<file path="src/rtl/bus_rr_router.sv">
// Round-robin shared-bus router: pops one packet per grant from the device FIFOs and routes it by header ID.
// Define BUS_BCAST_EN to deliver the broadcast ID to every device except the source.
`timescale 1ns/1ps
module bus_rr_router #(
  parameter int         drvrs     = 4,
  parameter int         pckg_sz   = 16,
  parameter logic [7:0] broadcast = 8'hFF,
  parameter int         cnt_w     = 16
) (
  input  logic                       clk,
  input  logic                       reset,
  input  logic [drvrs-1:0]           pndng,
  input  logic [drvrs*pckg_sz-1:0]   D_pop,
  output logic [drvrs-1:0]           pop,
  output logic [drvrs-1:0]           push,
  output logic [drvrs*pckg_sz-1:0]   D_push,
  output logic                       busy,
  output logic [cnt_w-1:0]           drop_cnt
);

  localparam int GW = (drvrs > 1) ? $clog2(drvrs) : 1;

  typedef enum logic [1:0] {IDLE, POP, ROUTE} state_t;

  state_t             state;
  logic [GW-1:0]      rr_ptr;
  logic [GW-1:0]      grant_q;
  logic [GW-1:0]      arb_idx;
  logic [drvrs-1:0]   arb_onehot;
  logic [drvrs-1:0]   route_mask;
  logic [pckg_sz-1:0] lane;
  logic [7:0]         dst;
  logic               is_drop;

  // Descending scan so the requester closest to rr_ptr is the one left in arb_idx.
  always_comb begin : arbiter
    int t;
    t = 0;
    arb_idx = '0;
    for (int k = drvrs - 1; k >= 0; k--) begin
      t = int'(rr_ptr) + k;
      if (t >= drvrs) t = t - drvrs;
      if (pndng[t]) arb_idx = GW'(t);
    end
    for (int i = 0; i < drvrs; i++) arb_onehot[i] = (i == int'(arb_idx));
  end

  always_comb begin : router
    lane       = D_pop[int'(grant_q)*pckg_sz +: pckg_sz];
    dst        = lane[pckg_sz-1 -: 8];
    route_mask = '0;
    is_drop    = 1'b0;
    if (dst == broadcast) begin
`ifdef BUS_BCAST_EN
      for (int i = 0; i < drvrs; i++) route_mask[i] = (i != int'(grant_q));
`else
      is_drop = 1'b1;
`endif
    end else if ((int'(dst) < drvrs) && (int'(dst) != int'(grant_q))) begin
      for (int i = 0; i < drvrs; i++) route_mask[i] = (i == int'(dst));
    end else begin
      is_drop = 1'b1;
    end
  end

  // The routing decision is made while the granted lane is still at the FIFO head,
  // so push is already registered for the ROUTE cycle.
  always_ff @(posedge clk) begin
    if (reset) begin
      state    <= IDLE;
      pop      <= '0;
      push     <= '0;
      D_push   <= '0;
      busy     <= 1'b0;
      drop_cnt <= '0;
      rr_ptr   <= '0;
      grant_q  <= '0;
    end else begin
      case (state)
        IDLE: begin
          push <= '0;
          if (|pndng) begin
            grant_q <= arb_idx;
            pop     <= arb_onehot;
            busy    <= 1'b1;
            state   <= POP;
          end
        end
        POP: begin
          pop    <= '0;
          push   <= route_mask;
          D_push <= {drvrs{lane}};
          if (is_drop && (drop_cnt != '1)) drop_cnt <= drop_cnt + cnt_w'(1);
          rr_ptr <= (int'(grant_q) == drvrs - 1) ? '0 : grant_q + GW'(1);
          state  <= ROUTE;
        end
        ROUTE: begin
          push  <= '0;
          busy  <= 1'b0;
          state <= IDLE;
        end
        default: begin
          pop   <= '0;
          push  <= '0;
          busy  <= 1'b0;
          state <= IDLE;
        end
      endcase
    end
  end

endmodule
</file>
<file path="config.mk">
export PLATFORM = ihp-sg13g2
export DESIGN_NAME = bus_rr_router
export DESIGN_NICKNAME = d
export VERILOG_FILES = /design/src/rtl/bus_rr_router.sv
export SDC_FILE = /design/constraint.sdc
export NUM_CORES = 1
export LEC_CHECK = 0
export BUFFER_PORTS_ARGS = -buffer_cell sg13g2_buf_2
export CAP_MARGIN = 10
export CORE_MARGIN = 18
export CORE_UTILIZATION = 35
export CTS_BUF_LIST = sg13g2_buf_16
export DETAILED_ROUTE_END_ITERATION = 8
export PLACE_DENSITY_LB_ADDON = 0.15
export SYNTH_ARGS = -nofsm -noshare
export SYNTH_HDL_FRONTEND = slang
export SYNTH_SLANG_ARGS = --single-unit
</file>
<file path="constraint.sdc">
create_clock -name clk -period 3.2 [get_ports clk]
set_input_delay 0.8 -clock clk [delete_from_list [all_inputs] [get_ports clk]]
set_output_delay 0.8 -clock clk [all_outputs]
set_load 0.05 [all_outputs]
</file>
==> flow_summary_export.csv, run 1 <==
group,metric,value,unit
run_status,outcome,"finished, final reports clean",
global_routing,grt_max_degree,9,
floorplanning,num_rows,32,
power,clockPowerShare,0.328,
layout,antenna_cells,0,
route,first_pass_iters,4,
power,combPwrFrac,0.193,
synthesis,ys_seq_elements,47,
synthesis,ys_top_cells_by_count,"buf_1, dfrbpq_1, nand2_1, a21oi_1, nor2_1",
power,p_leak,525,nW
synthesis,syn_area_per_cell,16.4,µm²
layout,drive_gt1_frac,0.343,
floorplanning,start_util,0.359,
critical_path,end_kind,"flop",
clock_tree,cts_tree,"done",
critical_path,critPathRequiredTime,3.24,ns
clock_tree,cts_resized,0,
timing,hold_viol,0,
worst_hold_path,worstHoldEndpoint,"pop[3]$_SDFFE_PP0P_",
timing,fin_crit_sh,0.604,
placement,dpl_cell_area,6740,µm²
critical_path,r2r-start,"grant_q[0]$_SDFFE_PP0P_",
global_routing,grt_pass1_vias,2776,
timing,slew_headroom,0.839,
global_routing,antenna_found_initial,0,
synthesis,synth-main-ff-cell,"dfrbpq_1",
power,seqPwrFrac,0.479,
synthesis,syn_inst,326,
clock_tree,hold_buffers,0,
critical_path,r2r.worst_path.cells,8,
route,avgViaCountPerCell,5.26,
worst_hold_path,hold_start,"pop[3]$_SDFFE_PP0P_",
placement,routabilityCongestion,0.569,
flow_run,cap_violations,0,
timing,finClkSkew,0.00130,ns
floorplanning,die_height,160,µm
placement,port_buffers,158,
clock_tree,clock-sinks,47,
critical_path,cp_slowest_cell,"mux4_1",
layout,postLayoutCellArea,7160,µm²
timing,drv_fanout,0,
floorplanning,fp.coreArea,14900,µm²
timing,setup_slack,1.27,ns
global_routing,track_usage,0.0702,
critical_path,rrSetupSlack,1.31,ns
floorplanning,die_w,160,µm
timing,rsz0062_at_grt,"no",
timing,setup_violations,0,
synthesis,synth.top_cell.area_share,0.430,
power,power_switching,415,µW
timing,final.min_clock_period,1.93,ns
timing,max_freq,518,MHz
synthesis,netlist_top_cells_area,"dfrbpq_1, mux4_1, buf_1",
critical_path,path_cells,"buf_2 > mux4_1 > nor3_1 > and3_2 > buf_1 > buf_1 > or3_1 > mux2_1",
synthesis,synth_cell_type_count,33,
clock_tree,post_cts.repair.setup_buffers,0,
placement,place_ws,1.10,ns
clock_tree,clk_pin_slew,0.02,ns
timing,final_max_slew_viol_count,0,
global_routing,grt_first_pass_wirelength,20100,µm
critical_path,slowest_delay,0.22,ns
synthesis,yosysSeqAreaShare,0.430,
critical_path,path_max_fanout,7,
placement,hpwl,11200,µm
clock_tree,numCtsBuffers,9,
clock_tree,clockBufferDepth,2,
floorplanning,ios,159,
clock_tree,h-tree-depth,3,
global_routing,grt_overflow_total,0,
synthesis,yosys_warnings,1,
power,power_density,250,nW/µm²
critical_path,crit_type,"in -> reg",
power,p_int,1.37,mW
route,wire_per_inst,26.5,µm
power,vdd_drop_max,0.00388,V
critical_path,rr_endpoint,"drop_cnt[4]$_SDFFE_PP0P_",
clock_tree,root_buffer,"buf_16",
clock_tree,clk_latency,0.16,ns
route,post-route-drc-count,0,
critical_path,cp_common_cell,"buf_1",
timing,worst_slew_pin_slew,0.405,ns
layout,area_growth,33.6,%
floorplanning,die_area,25500,µm²
route,routed-via-count,2618,
critical_path,arrival,1.97,ns
worst_hold_path,worstHoldPathCells,2,
route,drt-total-wl,13200,µm
route,ant_nets,0,
critical_path,startpoint_type,"input pin",
floorplanning,taps,0,
synthesis,post-synth-top-count-cell,"buf_1",
synthesis,yosys.area.top_type,"dfrbpq_1",
power,power,1.79,mW
route,detail_route.iter0.violations,177,
power,swShare,0.232,
layout,final_nets,569,
timing,setup_tns,0,ns
worst_hold_path,hp-class,"reg -> reg",
synthesis,synth.cell_area,5360,µm²
-- cell families (layout without fill, tap and decap cells) --
logic type | count (synthesis) | count (layout) | share of synthesized area
and+or+nand+nor | 133 | 133 | 0.218
buffers and inverters | 77 | 203 | 0.114
xor gates and xnor gates | 1 | 1 | 0.00271
muxes | 32 | 32 | 0.172
DFF | 47 | 47 | 0.430
AOI/OAI and AO/OA | 35 | 35 | 0.0623
other | 1 | 47 | 0.00136
-- worst max-delay path: cells and delay by family --
kind	cells	cell delay [ns]
buf+inv	3	0.36
mux	2	0.37
simple gates	3	0.45
-- placed cells by master (no fill, tap or decap), drive strengths merged, types with 3 or more instances in the layout --
cell type,instances
dfrbpq,47
a21oi,28
inv,13
nor2b,13
o21ai,3
nor3,12
nand4,4
nand2,42
nand2b,4
nor2,28
tiehi,47
mux2,15
or2,4
nor4,5
mux4,17
nand3,9
buf,190
and4,5
-- through the flow --
stage | utilization | hold slack (ns) | cells
2_1_floorplan | - | 0.284 | 372
3_3_place_gp | 0.452 | 0.289 | 488
3_5_place_dp | 0.452 | 0.292 | 488
4_1_cts | 0.480 | 0.298 | 498
5_1_grt | 0.480 | 0.327 | 498
6_report | 0.480 | 0.295 | 498
-- how the worst max path moves through the flow --
stage	start	to	slack (ns)	cells past startpoint
after CTS	D_pop[63]	drop_cnt[4]$_SDFFE_PP0P_	1.27	8
after global placement	D_pop[63]	drop_cnt[4]$_SDFFE_PP0P_	1.13	8
final	D_pop[63]	drop_cnt[4]$_SDFFE_PP0P_	1.27	8
after global routing	grant_q[0]$_SDFFE_PP0P_	drop_cnt[4]$_SDFFE_PP0P_	1.18	8
after floorplan	D_pop[9]	drop_cnt[6]$_SDFFE_PP0P_	1.48	6
after detailed placement	D_pop[63]	drop_cnt[4]$_SDFFE_PP0P_	1.10	8
-- power by group through the flow --
stage	clock network, mW	logic (mW)	registers (mW)
3_3_place_gp	0	0.344	0.861
2_1_floorplan	0	0.221	0.893
4_1_cts	0.598	0.347	0.857
6_report	0.586	0.345	0.856
3_5_place_dp	0	0.346	0.863
5_1_grt	0.622	0.368	0.860
-- final cells by class --
class,count,area [µm²]
fill,898,7760
multi-input combinational,201,2430
sequential,47,2300
timing repair buffer,181,1600
clock buffer,9,408
tie,47,341
inverter,12,65.3
clock inverter,1,5.44
-- layer usage --
layer   routed length [µm]  GRT usage  vias to the layer above
Metal1                   -          -                     1432
Metal3                5380      0.104                       33
Metal4                 239          0                        0
Metal2                7560      0.187                     1153
Metal5                   0          0                        -
-- registers in the layout, summed over array words and instances, names as in the netlist --
name      count
D_push       16
drop_cnt     16
pop           4
push          4
grant_q       2
rr_ptr        2
state         2
busy          1
Note: power is estimated with default switching activity, not from simulation.
==> run 2, diff against run 1 <==
- ABC_AREA: unset -> 1
- clock period: 3.2 -> 1.9 ns (I/O delays scaled with it)
==> run 2 against run 1 <==
Hold slack improved by 0.010 ns. Total power is 92% higher. Register-to-register slack worse by 1.1 ns. Worst setup slack got worse by 1.1 ns. Largest cell class unchanged. Die area increased by 4.1%. Synthesized cell count rose by 30%. Sequential power up 78%. Via count is 18% higher. Global-route usage is essentially flat. Core utilization up 0.089 points.
==> flow_summary_export.csv, run 2 <==
group,metric,value,unit
run_status,outcome,"finished, final reports clean",
synthesis,synth_cell_type_count,33,
synthesis,yosys.area.top_type,"dfrbpq_1",
route,avgViaCountPerCell,5.09,
layout,layout_commonest_cell,"buf_2",
floorplanning,num_rows,33,
clock_tree,clock-sinks,47,
clock_tree,hold_buffers,0,
clock_tree,clk_pin_slew,0.02,ns
critical_path,end_kind,"flop",
floorplanning,die_w,163,µm
route,post-route-drc-count,0,
synthesis,synth_xor_xnor_area_share,0.0335,
timing,max_freq,592,MHz
route,ant_nets,0,
placement,hpwl,11900,µm
synthesis,synth.cell_area,5640,µm²
power,combPwrFrac,0.266,
timing,fin_crit_sh,0.890,
layout,mostFrequentLayoutCells,"buf_2, dfrbpq_1, tiehi, o21ai_1, inv_1",
synthesis,yosysSeqAreaShare,0.408,
layout,fillCellCount,957,
timing,setup_tns,0,ns
critical_path,critPathRequiredTime,1.95,ns
floorplanning,taps,0,
timing,setup_slack,0.210,ns
synthesis,yosys_warnings,1,
clock_tree,h-tree-depth,3,
synthesis,synthSimpleGateAreaFrac,0.241,
floorplanning,start_util,0.358,
timing,hold_viol,0,
floorplanning,die_area,26500,µm²
worst_hold_path,worstHoldPathCells,2,
synthesis,post-synth-top-count-cell,"buf_1",
clock_tree,cts_tree,"done",
route,wire_per_inst,23.1,µm
power,swShare,0.293,
synthesis,synth_comb_area_leader,"simple AND/OR/NAND/NOR gates",
layout,drive_gt1_frac,0.345,
layout,final_nets,677,
synthesis,syn_area_per_cell,13.3,µm²
timing,worst_slew_pin_slew,0.195,ns
critical_path,r2r-start,"grant_q[1]$_SDFFE_PP0P_",
route,routed-wl-metal3,6990,µm
clock_tree,clockBufferDepth,2,
synthesis,ys_seq_elements,47,
timing,final.min_clock_period,1.69,ns
synthesis,netlist_top_cells_area,"dfrbpq_1, buf_1, o21ai_1",
critical_path,r2r.worst_path.cells,13,
global_routing,track_usage,0.0707,
synthesis,ys_top_cells_by_count,"buf_1, dfrbpq_1, o21ai_1, inv_1, a21oi_1",
timing,slew_headroom,0.922,
worst_hold_path,hold_start,"pop[1]$_SDFFE_PP0P_",
worst_hold_path,hp-class,"reg -> reg",
clock_tree,root_buffer,"buf_16",
timing,finClkSkew,0.00377,ns
clock_tree,cts_resized,0,
synthesis,synth-compound-area-share,0.172,
route,first_pass_iters,4,
route,routed-via-count,3085,
clock_tree,post_cts.repair.setup_buffers,0,
global_routing,grt_first_pass_wirelength,21200,µm
synthesis,syn_inst,425,
placement,routabilityCongestion,0.481,
power,power_density,453,nW/µm²
route,detail_route.iter0.violations,92,
global_routing,grt_overflow_total,0,
global_routing,grt_max_degree,9,
timing,drv_fanout,0,
power,p_leak,556,nW
layout,largestRegisters,"D_push (16), drop_cnt (16)",
synthesis,muxShareOfSynthArea,0.00644,
placement,place_ws,0.122,ns
floorplanning,fp.coreArea,15700,µm²
timing,final_max_slew_viol_count,0,
layout,area_growth,34.2,%
floorplanning,die_height,163,µm
placement,port_buffers,158,
global_routing,grt_pass1_vias,3296,
global_routing,antenna_found_initial,0,
critical_path,startpoint_type,"flop",
clock_tree,numCtsBuffers,9,
power,vdd_drop_max,0.0119,V
flow_run,cap_violations,0,
power,clockPowerShare,0.292,
power,p_int,2.42,mW
timing,rsz0062_at_grt,"no",
worst_hold_path,worstHoldEndpoint,"pop[1]$_SDFFE_PP0P_",
floorplanning,ios,159,
critical_path,arrival,1.74,ns
power,power_switching,1.01,mW
critical_path,path_max_fanout,8,
critical_path,rr_endpoint,"drop_cnt[5]$_SDFFE_PP0P_",
timing,setup_violations,0,
synthesis,synth-main-ff-cell,"dfrbpq_1",
synthesis,synth.top_cell.area_share,0.408,
route,wl_metal4,117,µm
critical_path,rrSetupSlack,0.21,ns
critical_path,crit_type,"reg -> reg",
layout,antenna_cells,0,
route,drt-total-wl,14000,µm
route,wl_metal2,6910,µm
power,seqPwrFrac,0.443,
clock_tree,clk_latency,0.16,ns
-- run 2: cell types whose count changed after synthesis, moves of 11 or more --
cell	change
xnor2_1	+12
nor3_1	-11
mux2_1	-13
nand2b_1	+17
o21ai_1	+40
nor2_2	+16
inv_1	+29
a21oi_1	+12
nand3_1	+16
mux4_1	-17
-- run 2: routing by layer --
| layer | vias up | global-route usage | part of all wire |
|---|---|---|---|
| Metal5 | - | 0 | 0 |
| Metal4 | 0 | 0.000687 | 0.0083 |
| Metal3 | 30 | 0.123 | 0.50 |
| Metal2 | 1352 | 0.163 | 0.49 |
| Metal1 | 1703 | - | - |
-- run 2: logic make-up after synthesis --
kind of cell	count (synthesis)
AND/OR/NAND/NOR	152
buffers and inverters	111
AO/OA/AOI/OAI	99
flip-flops	47
XOR/XNOR	13
multiplexers	2
other	1
-- run 2: worst max-delay path by stage --
stage | to | startpoint | cells past startpoint | slack [ns]
6_report | drop_cnt[5]$_SDFFE_PP0P_ | grant_q[1]$_SDFFE_PP0P_ | 13 | 0.21
3_3_place_gp | drop_cnt[5]$_SDFFE_PP0P_ | D_pop[30] | 14 | 0.14
5_1_grt | drop_cnt[4]$_SDFFE_PP0P_ | grant_q[0]$_SDFFE_PP0P_ | 13 | 0.005
3_5_place_dp | drop_cnt[5]$_SDFFE_PP0P_ | D_pop[30] | 14 | 0.12
4_1_cts | drop_cnt[5]$_SDFFE_PP0P_ | grant_q[0]$_SDFFE_PP0P_ | 13 | 0.12
2_1_floorplan | drop_cnt[9]$_SDFFE_PP0P_ | drop_cnt[0]$_SDFFE_PP0P_ | 12 | 0.07
-- run 2: area by class of cell --
cell class	count	area, µm²	share of cell area
multi-input combinational	266	2560	0.339
clock buffer	9	408	0.0539
timing repair buffer	193	1700	0.224
sequential	47	2300	0.304
clock inverter	1	5.44	0.000719
inverter	43	250	0.0331
tie	47	341	0.0451
-- run 2: per-stage QoR --
stage	hold slack, ns	power (mW)	utilization	instances	cell area [µm²]
after floorplan	0.319	2.18	-	471	5970
after global placement	0.295	2.43	0.454	596	7150
after detailed placement	0.304	2.44	0.454	596	7150
after CTS	0.311	3.45	0.480	606	7560
after global routing	0.331	3.57	0.481	606	7570
final	0.305	3.43	0.481	606	7570
-- run 2: power groups by stage --
stage | Clock (mW) | Combinational [mW] | Sequential [mW]
floorplan | 0 | 0.559 | 1.62
detailed placement | 0 | 0.912 | 1.53
global placement | 0 | 0.906 | 1.52
global route | 1.05 | 0.988 | 1.53
CTS | 1.02 | 0.915 | 1.52
finish | 1.00 | 0.910 | 1.52
-- run 2: worst max-delay path, cell delays in order (launching register included) --
cell      delay (ns)
dfrbpq_1        0.29
buf_1           0.18
a21oi_1         0.06
o21ai_1         0.05
o21ai_1         0.10
nor4_1          0.16
nand3_1         0.14
nor2_1          0.12
nor2_2          0.10
nand2_2         0.12
inv_8           0.06
buf_1           0.11
nor2_2          0.06
nor2_2          0.04
